`src/rtl/mem_port_arbiter_pkg.sv`:
```
// Shared definitions for the fetch/data memory port arbiter: state encoding
// and default widths/limits.
package mem_port_arbiter_pkg;

    localparam int ADDR_W_DEF       = 32;
    localparam int DATA_W_DEF       = 32;
    localparam int STARVE_LIMIT_DEF = 4;

    typedef enum logic [1:0] {
        IDLE  = 2'd0,
        GNT_I = 2'd1,
        GNT_D = 2'd2
    } arb_state_e;

endpackage

```
`src/rtl/mem_port_arbiter.sv`:
```
// Arbitrates the fetch and data ports onto one single-port memory. Data wins
// by default; a fetch that has lost STARVE_LIMIT consecutive decisions wins next.
//
// state | meaning
// IDLE  | no transaction open; grant decision taken this cycle
// GNT_I | fetch command presented to memory, waiting for mem_ack
// GNT_D | data command presented to memory, waiting for mem_ack
module mem_port_arbiter
    import mem_port_arbiter_pkg::*;
#(
    parameter int ADDR_W       = ADDR_W_DEF,
    parameter int DATA_W       = DATA_W_DEF,
    parameter int STARVE_LIMIT = STARVE_LIMIT_DEF
) (
    input  logic              clk,
    input  logic              rst_n,

    input  logic              if_req,
    input  logic [ADDR_W-1:0] if_addr,
    output logic [DATA_W-1:0] if_rdata,
    output logic              if_ready,

    input  logic              d_req,
    input  logic              d_we,
    input  logic [ADDR_W-1:0] d_addr,
    input  logic [DATA_W-1:0] d_wdata,
    output logic [DATA_W-1:0] d_rdata,
    output logic              d_ready,

    output logic              mem_req,
    output logic              mem_we,
    output logic [ADDR_W-1:0] mem_addr,
    output logic [DATA_W-1:0] mem_wdata,
    input  logic [DATA_W-1:0] mem_rdata,
    input  logic              mem_ack
);

    localparam int CNT_W = $clog2(STARVE_LIMIT + 1);
    localparam logic [CNT_W-1:0] CNT_MAX = CNT_W'(STARVE_LIMIT);

    arb_state_e       state;
    arb_state_e       state_nxt;
    logic [CNT_W-1:0] starve_cnt;
    logic             grant_i;
    logic             grant_d;

    always_comb begin
        state_nxt = state;
        grant_i   = 1'b0;
        grant_d   = 1'b0;
        case (state)
            IDLE: begin
                if (d_req && !(if_req && starve_cnt == CNT_MAX)) begin
                    grant_d   = 1'b1;
                    state_nxt = GNT_D;
                end else if (if_req) begin
                    grant_i   = 1'b1;
                    state_nxt = GNT_I;
                end
            end
            GNT_I, GNT_D: begin
                if (mem_ack) state_nxt = IDLE;
            end
            default: state_nxt = IDLE;
        endcase
    end

    // Stray acks in IDLE fall through: neither ready term can fire there.
    always_ff @(posedge clk) begin
        if (!rst_n) begin
            state      <= IDLE;
            starve_cnt <= '0;
            mem_we     <= 1'b0;
            mem_addr   <= '0;
            mem_wdata  <= '0;
            if_ready   <= 1'b0;
            d_ready    <= 1'b0;
            if_rdata   <= '0;
            d_rdata    <= '0;
        end else begin
            state    <= state_nxt;
            if_ready <= (state == GNT_I) && mem_ack;
            d_ready  <= (state == GNT_D) && mem_ack;
            if ((state == GNT_I) && mem_ack) if_rdata <= mem_rdata;
            if ((state == GNT_D) && mem_ack) d_rdata  <= mem_rdata;

            if (grant_d) begin
                mem_we    <= d_we;
                mem_addr  <= d_addr;
                mem_wdata <= d_wdata;
            end else if (grant_i) begin
                mem_we   <= 1'b0;
                mem_addr <= if_addr;
            end

            if (!if_req || grant_i)
                starve_cnt <= '0;
            else if (grant_d && starve_cnt != CNT_MAX)
                starve_cnt <= starve_cnt + CNT_W'(1);
        end
    end

    assign mem_req = (state != IDLE);

endmodule
```
`config.mk`:
```
export PLATFORM = asap7
export DESIGN_NAME = mem_port_arbiter
export DESIGN_NICKNAME = d
export VERILOG_FILES = /design/src/rtl/mem_port_arbiter_pkg.sv /design/src/rtl/mem_port_arbiter.sv
export SDC_FILE = /design/constraint.sdc
export NUM_CORES = 1
export LEC_CHECK = 0
export BUFFER_PORTS_ARGS = -buffer_cell BUFx2_ASAP7_75t_R
export CORE_UTILIZATION = 45
export CORNER = BC
export DETAILED_ROUTE_END_ITERATION = 8
export PLACE_DENSITY = 0.89
export SLEW_MARGIN = 30
export SYNTH_ARGS = -nofsm -noshare
export SYNTH_HDL_FRONTEND = slang
export SYNTH_SLANG_ARGS = --single-unit
```
`constraint.sdc`:
```
# times in ps, capacitances in fF
create_clock -name clk -period 167 [get_ports clk]
set_clock_uncertainty 5 [all_clocks]
set_input_delay 8.35 -clock clk [delete_from_list [all_inputs] [get_ports clk]]
set_output_delay 8.35 -clock clk [all_outputs]
set_load 0.5 [all_outputs]
```
# Word level (Yosys, flattened, before mapping)

Cells that the tools add are included.

Eq/ne operators: 6
Bitwise operators: 1
Add/sub/neg operators: 1
Reduce and logical (&&, ||, !) cells: 14
Muxes and demuxes: 13

Operators with widths:

| operator                                       | number |
|---|---|
| 2-to-1 mux 32 bit                              | 2 |
| 2-to-1 mux 1 bit                               | 7 |
| 2-to-1 mux 2 bit                               | 3 |
| != test 3 bit (second input constant)          | 2 |
| logical AND 1 bit                              | 5 |
| case mux 2 bit (2 select lines)                | 1 |
| nonzero test 2 bit                             | 2 |
| OR reduction 2 bit                             | 2 |
| adder 3 x 1 -> 3 bit (second input constant)   | 1 |
| == test 3 bit (second input constant)          | 1 |
| == test 2 x 1 -> 1 bit (second input constant) | 1 |
| == test 2 bit (second input constant)          | 1 |
| zero test 1 bit                                | 2 |
| zero test 2 bit                                | 1 |
| != test 2 bit (second input constant)          | 1 |
| AND reduction 2 bit                            | 1 |
| logical OR 1 bit                               | 1 |
| inverter 1 bit                                 | 1 |

Register bits: 136
Word-level logic and storage cells: 44
Output and inout port bits: 132

# Depth between registers and ports, before layout

Gate-level depths: netlist of run 1.

Depth in word-level cells: 8
Gate-level depth with buffers: 7

# Worst setup path before layout of run 1

OpenSTA, ideal clock, no wires.

Kind: register to register
From: register state[0]
To: register mem_addr[1]
Buffers on the path: 1
Cell stages (with the launch flop): 6
Data required time: 146.8 ps
Arrival: 155.9 ps
Period minus slack after synthesis: 176.1 ps
Slack: -9.1 ps
Cell sequence: DFFHQNx1 > NAND3x1 > AO31x2 > BUFx2 > OR2x2 > OA211x2

Longest elaborated chain between the ends: 3

RTL lines:

| item                                                           | line                   | text |
|---|---|---|
| start, declared                                                | mem_port_arbiter.sv:41 | `arb_state_e state;` |
| start signal, assigned                                         | mem_port_arbiter.sv:81 | `state <= state_nxt;` |
| zero test 2 bit *                                              | mem_port_arbiter.sv:51 | `case (state)` |
| 2-to-1 mux 1 bit                                               | mem_port_arbiter.sv:51 |  |
| 2-to-1 mux 32 bit / nonzero test 2 bit (equally long branches) | --                     |  |
| end signal, assigned                                           | mem_port_arbiter.sv:89 | `mem_addr <= d_addr;` |
| end signal, assigned                                           | mem_port_arbiter.sv:93 | `mem_addr <= if_addr;` |
| end, declared                                                  | mem_port_arbiter.sv:32 | `output logic [ADDR_W-1:0] mem_addr,` |

Every way passes the cells marked *; elsewhere a longest branch is shown, timed or not.
A chain may end at the register's enable or synchronous reset.

# Final worst setup path of run 1

From: register state[1]
To: register mem_wdata[19]

Longest elaborated chain between the ends: 2

RTL lines:

| item                 | line                   | text |
|---|---|---|
| zero test 2 bit      | mem_port_arbiter.sv:51 |  |
| 2-to-1 mux 1 bit     | mem_port_arbiter.sv:51 |  |
| end signal, assigned | mem_port_arbiter.sv:90 | `mem_wdata <= d_wdata;` |
| end, declared        | mem_port_arbiter.sv:33 | `output logic [DATA_W-1:0] mem_wdata,` |

No other way between the ends.

==> results.yml, run 1 <==
run_status:
  status: "finished with violations"
  violations: "setup timing"
pwr:
  switching_share_pct: 25.0
  ir_drop_mv: 13.6
  p_seq_share_pct: 35.7
  switchingPower_mw: 1.02
  p_clk_share_pct: 39.4
  p_comb_share_pct: 24.9
  leakagePower_nw: 98.6
  internal_power_mw: 3.07
  power.density_nw_per_um2: 27200
routing:
  m3_length_mm: 1.88
  routed_wirelength_mm: 3.47
  detail-route-antenna-nets: 0
  avgRoutedWirePerCell_um: 2.29
  wl_m4_um: 358
  detailroute.via_count: 9753
  drcViolationCount: 0
  viasPerCell: 6.44
  m2Wirelength_um: 986
  dr.pass1.iters: 4
  drt_iter0_drc: 175
floorplan:
  initial_core_util_pct: 45.6
  placeableCoreArea_um2: 183
  io_pins: 266
  fp.dieW_um: 15.6
  die_h_um: 15.6
  rows: 50
  die_area_um2: 244
grt:
  grt_max_degree: 82
  grt_overflow: 0
  grt_pass1_wl_mm: 3.92
  grt_pass1_vias: 7862
  grt_use_total_pct: 12.6
critical_path:
  critPathMostFrequentCell: "BUFx6f"
  r2r_end: "mem_wdata[19]$_SDFFE_PN0P_"
  r2r_setup_slack_ps: -15
  worstSetupStartpointType: "register"
  crit_arrival_ps: 235
  path_buf_inv: 3
  critical_path_depth: 7
  crit_chain: "BUFx3 -> NAND3x1 -> AO31x2 -> BUFx6f -> BUFx6f -> NAND2x1 -> OA211x2"
  reg2reg_depth: 7
  cp_slowest_cell: "DFFHQNx1"
  rr_startpoint: "state[1]$_SDFFE_PN0P_"
  required_ps: 220
  crit_path_end_kind: "register"
  worstSetupEndpoint: "mem_wdata[19]$_SDFFE_PN0P_"
  worstSetupPathType: "reg2reg"
  critPathLaunch: "state[1]$_SDFFE_PN0P_"
  max_stage_delay_ps: 43
  critPathTopFamily: "compound AO/OA/AOI/OAI gates"
  critPathMaxFanout: 11
cts:
  clock_sink_count: 136
  clk_pin_slew_ps: 11
  cts_tree: "built"
  cts_buffer_depth: 2
  tritoncts.num_buffers: 17
  clk_latency_ps: 61
  clock-root-buffer: "BUFx4"
  cts.htree.levels: 4
place:
  dpl.cell_count: 995
  io_buffers: 265
  place_worst_setup_slack_ps: -12.4
  place.gp.congestion: 0.560
  dpl.hpwl_mm: 1.46
sta:
  slew_viol_final: 0
  period_share_pct: 109
  maxSlewHeadroom_pct: 75.9
  rsz0062_at_grt: "true"
  fin_setup_tns_ps: -1049
  setup_viol: 129
  worst_slack_ps: -14.6
  fmax_mhz: 5510
  fin_crit_ps: 182
  worst-slew-pin-transition_ps: 77.0
  finalHoldViolations: 0
hold_path:
  hold_path.class: "in2reg"
finish:
  nets: 1535
  layout-drive-gt1-share_pct: 74.5
  area_growth_pct: 80.3
  final_util_pct: 82.2
  final_cell_mix: "735 x BUFx2, 137 x INVx1, 135 x DFFHQNx1, 129 x OA211x2, 72 x NAND2x1"
  num_antenna_cells: 0
  layout.cells.non_filler: 1514
  final_common_cell: "BUFx2"
  fill_cells: 588
logic_synthesis:
  synth_seq_area_share_pct: 47.6
  ys_warn_count: 1
  ys_types: 26
  synth_area_um2: 83.4
  avgSynthCellArea_um2: 0.130
  synth_seq_cells: 136
  syn_inst: 640
  synth_nets: 774
run:
  maxCapViolations: 0
-- worst min-delay path by stage --
stage | from | endpoint | slack (ps) | depth (start not counted)
after floorplan | if_req | starve_cnt[0]$_SDFFE_PP0P_ | 3 | 1
after global placement | if_req | starve_cnt[1]$_SDFFE_PP0P_ | 21 | 2
after CTS | mem_rdata[3] | d_rdata[3]$_SDFFE_PN0P_ | -38 | 2
after detailed placement | if_req | starve_cnt[0]$_SDFFE_PP0P_ | 21 | 2
after global routing | d_we | mem_we$_SDFFE_PN0P_ | 0.6 | 7
final | d_we | mem_we$_SDFFE_PN0P_ | 3 | 7
-- flip-flops by register name, summed over array words and instances, names as in the netlist --
register	flops
d_rdata	32
mem_addr	32
mem_we	1
starve_cnt	3
if_rdata	32
if_ready	1
d_ready	1
mem_wdata	32
state	2
-- cells in the mapped netlist --
cell        n  area (µm²)
INVx1     140        6.12
DFFHQNx1  136        39.7
OA211x2   129        15.0
NAND2x1    97        8.49
OA21x2     33        3.37
OR2x2      33        2.89
BUFx2      24        1.75
BUFx3      12        1.05
BUFx6f      5       0.729
AO21x1      4       0.350
BUFx12f     4        1.05
AND3x1      3       0.262
AND2x2      2       0.175
AND4x1      2       0.204
AO31x2      2       0.467
BUFx4f      2       0.233
OAI22x1     2       0.292
OR3x1       2       0.175
AND2x4      1       0.146
AND4x2      1       0.117
AND5x1      1       0.117
AOI211x1    1       0.175
AOI21x1     1       0.117
NAND2x2     1       0.146
NAND3x1     1       0.160
OAI21x1     1       0.117
-- power by group through the flow --
stage | Sequential, mW | Combinational (mW) | Clock, mW
2_1_floorplan | 1.48 | 0.451 | 0
3_3_place_gp | 1.48 | 0.657 | 0
3_5_place_dp | 1.48 | 0.666 | 0
4_1_cts | 1.45 | 0.823 | 1.61
5_1_grt | 1.46 | 1.05 | 1.65
6_report | 1.46 | 1.02 | 1.61
-- cell families after synthesis --
kind of cell | after synthesis | share of synthesized area, %
buffers and inverters | 187 | 13.1
AO/OA/AOI/OAI | 173 | 23.9
AND/OR/NAND/NOR | 144 | 15.4
flip-flops | 136 | 47.6
-- worst min-delay path, delay by kind of cell --
family,cells,cell delay [ps]
simple gates,1,13
compound gates,1,6
buf+inv,5,52
-- routing by layer --
| layer | vias up | global-route usage, % |
|---|---|---|
| M6 | 0 | 0 |
| M3 | 887 | 26.3 |
| M2 | 5042 | 24.9 |
| M4 | 230 | 4.96 |
| M7 | - | 0 |
| M1 | 3592 | - |
| M5 | 2 | 5.12 |
-- per-stage QoR --
| step | instance area, µm² | hold WS [ps] | power, mW |
|---|---|---|---|
| finish | 150 | 3.09 | 4.09 |
| global route | 150 | 0.611 | 4.16 |
| CTS | 131 | -37.8 | 3.88 |
| detailed placement | 106 | 20.8 | 2.15 |
| global placement | 106 | 21.0 | 2.14 |
| floorplan | 84.0 | 2.81 | 1.93 |
-- repair_timing --
action / 4_1_cts / 5_1_grt
gates cloned: 14 / 1
endpoints found under the hold margin: 136 / 99
hold buffers: 211 / 253
resized for setup: 38 / 22
pin swaps: 23 / 6
setup buffers: 7 / 1
endpoints found under the setup margin: 116 / 132
-- final cells by class --
cell class / count / area (µm²) / share of cell area [%]
clock inverter: 3 / 0.321 / 0.213
sequential: 136 / 39.7 / 26.4
clock buffer: 29 / 6.27 / 4.17
multi-input combinational: 319 / 34.5 / 22.9
timing repair buffer: 787 / 60.5 / 40.2
inverter: 140 / 6.24 / 4.15
tap: 100 / 2.92 / 1.94
(Power assumes the default switching activity.)
==> run 2, diff against run 1 <==
--- a/config.mk
+++ b/config.mk
@@ -5,11 +5,15 @@
 export SDC_FILE = /design/constraint.sdc
 export NUM_CORES = 1
 export LEC_CHECK = 0
+export ABC_AREA = 1
+export ABC_CLOCK_PERIOD_IN_PS = 167
 export BUFFER_PORTS_ARGS = -buffer_cell BUFx2_ASAP7_75t_R
-export CORE_UTILIZATION = 45
+export CELL_PAD_IN_SITES_DETAIL_PLACEMENT = 0
+export CELL_PAD_IN_SITES_GLOBAL_PLACEMENT = 1
+export CORE_UTILIZATION = 34
 export CORNER = BC
 export DETAILED_ROUTE_END_ITERATION = 8
-export PLACE_DENSITY = 0.89
+export PLACE_DENSITY = 0.88
 export SLEW_MARGIN = 30
 export SYNTH_ARGS = -nofsm -noshare
 export SYNTH_HDL_FRONTEND = slang
==> run 2 against run 1 <==
The run ends with hold timing, setup timing unresolved. First-iteration DRC count is 17% lower. Clock power is 17% lower. Die area is 36% higher. Sequential power hardly changed. Global-route usage is 3.5 points lower. Count of clock-buffer cells in the layout is 7 lower. Utilization is 20 points lower. Non-clock buffer count is 45 higher. Worst hold slack worse by 20 ps. Flip-flop and latch count stayed put.
==> results.yml, run 2 <==
cts:
  clk_pin_slew_ps: 13
  tritoncts.num_buffers: 17
  cts_buffer_depth: 2
  clock_sink_count: 136
  cts_tree: "built"
  clk_latency_ps: 67
  clock-root-buffer: "BUFx4"
  cts.htree.levels: 4
logic_synthesis:
  synth_area_um2: 89.2
  syn_inst: 713
  synth-simple-area-share_pct: 12.3
  ys_types: 21
  async_flop_share_pct: 0
  synth_area_leader_cell: "DFFHQNx1"
  synth_xor_area_share_pct: 0
  synth_top_area_share_pct: 44.4
  synthAdderAreaFrac_pct: 0
  synth_comb_area_leader: "compound AO/OA/AOI/OAI gates"
  synthTopCellsByCount: "174 x INVx1, 136 x DFFHQNx1, 69 x NAND2x1"
  synth_compound_area_share_pct: 30.7
  synth.area.top_cells: "DFFHQNx1 44%, INVx1 8.5%, OA21x2 7.4%"
  ys_warn_count: 1
  synth_nets: 847
  avgSynthCellArea_um2: 0.125
  synth_seq_cells: 136
  synthFlopType: "DFFHQNx1"
  synth_most_common_cell: "INVx1"
  synth_seq_area_share_pct: 44.4
sta:
  hold_slack_ps: -17.4
  setup_viol: 102
  fin_crit_ps: 196
  worst_slack_ps: -28.5
  rsz0062_at_grt: "true"
  worst-slew-pin-transition_ps: 137
  maxSlewHeadroom_pct: 57.3
  slew_viol_final: 0
  period_share_pct: 117
  finalHoldViolations: 11
  fmax_mhz: 5110
floorplan:
  initial_core_util_pct: 34.7
  die_h_um: 18.2
  rows: 59
  placeableCoreArea_um2: 257
  die_area_um2: 331
  io_pins: 266
  fp.dieW_um: 18.2
finish:
  final_common_cell: "BUFx2"
  final_cell_area_um2: 161
  final_util_pct: 62.5
  nets: 1652
  area_growth_pct: 80.0
  layout.cells.non_filler: 1648
  layout-drive-gt1-share_pct: 65.0
  num_antenna_cells: 0
  final_cell_mix: "771 x BUFx2, 170 x INVx1, 135 x DFFHQNx1, 65 x OA21x2, 53 x NAND2x1"
critical_path:
  rr_startpoint: "state[0]$_SDFFE_PN0P_"
  required_ps: 208
  reg2reg_depth: 4
  crit_path_end_kind: "register"
  worstSetupPathType: "reg2reg"
  r2r_setup_slack_ps: -29
  r2r_end: "mem_addr[26]$_SDFFE_PN0P_"
  critPathMaxFanout: 32
  worstSetupStartpointType: "register"
  crit_arrival_ps: 237
run_status:
  violations: "hold timing, setup timing"
  status: "finished with violations"
routing:
  drcViolationCount: 0
  routed_wirelength_mm: 3.18
  viasPerCell: 5.92
  m2Wirelength_mm: 1.03
  detail-route-antenna-nets: 0
  wl_m4_um: 406
  dr.pass1.iters: 4
  drt_iter0_drc: 146
  avgRoutedWirePerCell_um: 1.93
  detailroute.via_count: 9752
  m3_length_mm: 1.59
grt:
  grt_max_degree: 67
  grt_use_total_pct: 9.04
  grt_pass1_vias: 7962
  grt_pass1_wl_mm: 3.85
  grt_overflow: 0
place:
  post_dp_cell_area_um2: 113
  dpl.cell_count: 1086
  io_buffers: 265
  place_worst_setup_slack_ps: -10.0
  dpl.hpwl_mm: 1.61
  place.gp.congestion: 0.551
hold_path:
  hold_path.class: "in2reg"
  holdPathEnd: "state[0]$_SDFFE_PN0P_"
  hold_start: "d_req"
  whs_path_depth: 6
run:
  maxCapViolations: 0
pwr:
  leakagePower_nw: 99.2
  ir_drop_mv: 9.24
  power.density_nw_per_um2: 23700
-- run 2: changes by cell type after synthesis, sizes merged, moves of 33 or more --
cell / change
AOI21: +35
OR2: -33
OAI21: +34
INV: +35
OA211: -97
NOR2: +42
-- run 2: critical path, cell delays in order, from the launching register on --
cell and delay, ps:
DFFHQNx1 46, NAND2x2 15, NOR2x2 16, BUFx4 36, AOI21x1 18
-- run 2: layer usage --
| metal | up-vias | GRT usage (%) | share of wire (%) |
|---|---|---|---|
| M1 | 3842 | - | - |
| M2 | 4967 | 18.7 | 32 |
| M3 | 756 | 17.2 | 50 |
| M4 | 183 | 5.62 | 13 |
| M5 | 4 | 3.03 | 4.7 |
| M6 | 0 | 0 | 0.063 |
| M7 | - | 0 | 0 |
-- run 2: layout make-up --
type	instances	area [µm²]
fillers	1039	96.6
repair buffers	832	64.8
multi-input cells	356	39.8
flip-flops and latches	136	39.7
inverters	175	7.77
clock buffers	22	4.46
well taps	118	3.44
clock inverters	9	0.744
-- run 2: cells by family (layout without fill, tap and decap cells) --
kind of cell           count (synthesis)  count (layout)
AOI/OAI and AO/OA                    234             234
buffers and inverters                222            1038
DFF                                  136             136
and+or+nand+nor                      121             122
-- run 2: worst max-delay path by stage --
stage	cells after the start	slack, ps	startpoint	endpoint
6_report	4	-29	state[0]$_SDFFE_PN0P_	mem_addr[26]$_SDFFE_PN0P_
5_1_grt	7	-20	state[0]$_SDFFE_PN0P_	mem_wdata[4]$_SDFFE_PN0P_
4_1_cts	7	-7	starve_cnt[0]$_SDFFE_PP0P_	mem_addr[28]$_SDFFE_PN0P_
3_5_place_dp	7	-10	starve_cnt[0]$_SDFFE_PP0P_	mem_wdata[6]$_SDFFE_PN0P_
3_3_place_gp	7	-8	starve_cnt[0]$_SDFFE_PP0P_	mem_wdata[2]$_SDFFE_PN0P_
2_1_floorplan	8	-11	starve_cnt[0]$_SDFFE_PP0P_	mem_wdata[21]$_SDFFE_PN0P_
-- run 2: where the power goes --
part | leakage (nW) | internal (mW) | switching [mW]
clock network | 4.79 | 0.780 | 0.550
registers | 22.1 | 1.38 | 0.0639
logic | 72.3 | 0.581 | 0.450
total | 99.2 | 2.74 | 1.06
-- run 2: metrics by stage --
stage,power (mW),TNS (ps)
after floorplan,1.89,-663
after global placement,2.14,-332
after detailed placement,2.15,-437
after CTS,3.60,-375
after global routing,3.89,-1403
final,3.81,-1063
-- run 2: what timing repair did --
action                     4_1_cts  5_1_grt
setup buffers                    8        6
gates cloned                     7        8
pin swaps                       25       27
hold buffers                   228      275
setup endpoints to repair       75      117
gates resized for setup         21       40
hold endpoints to repair       136      116
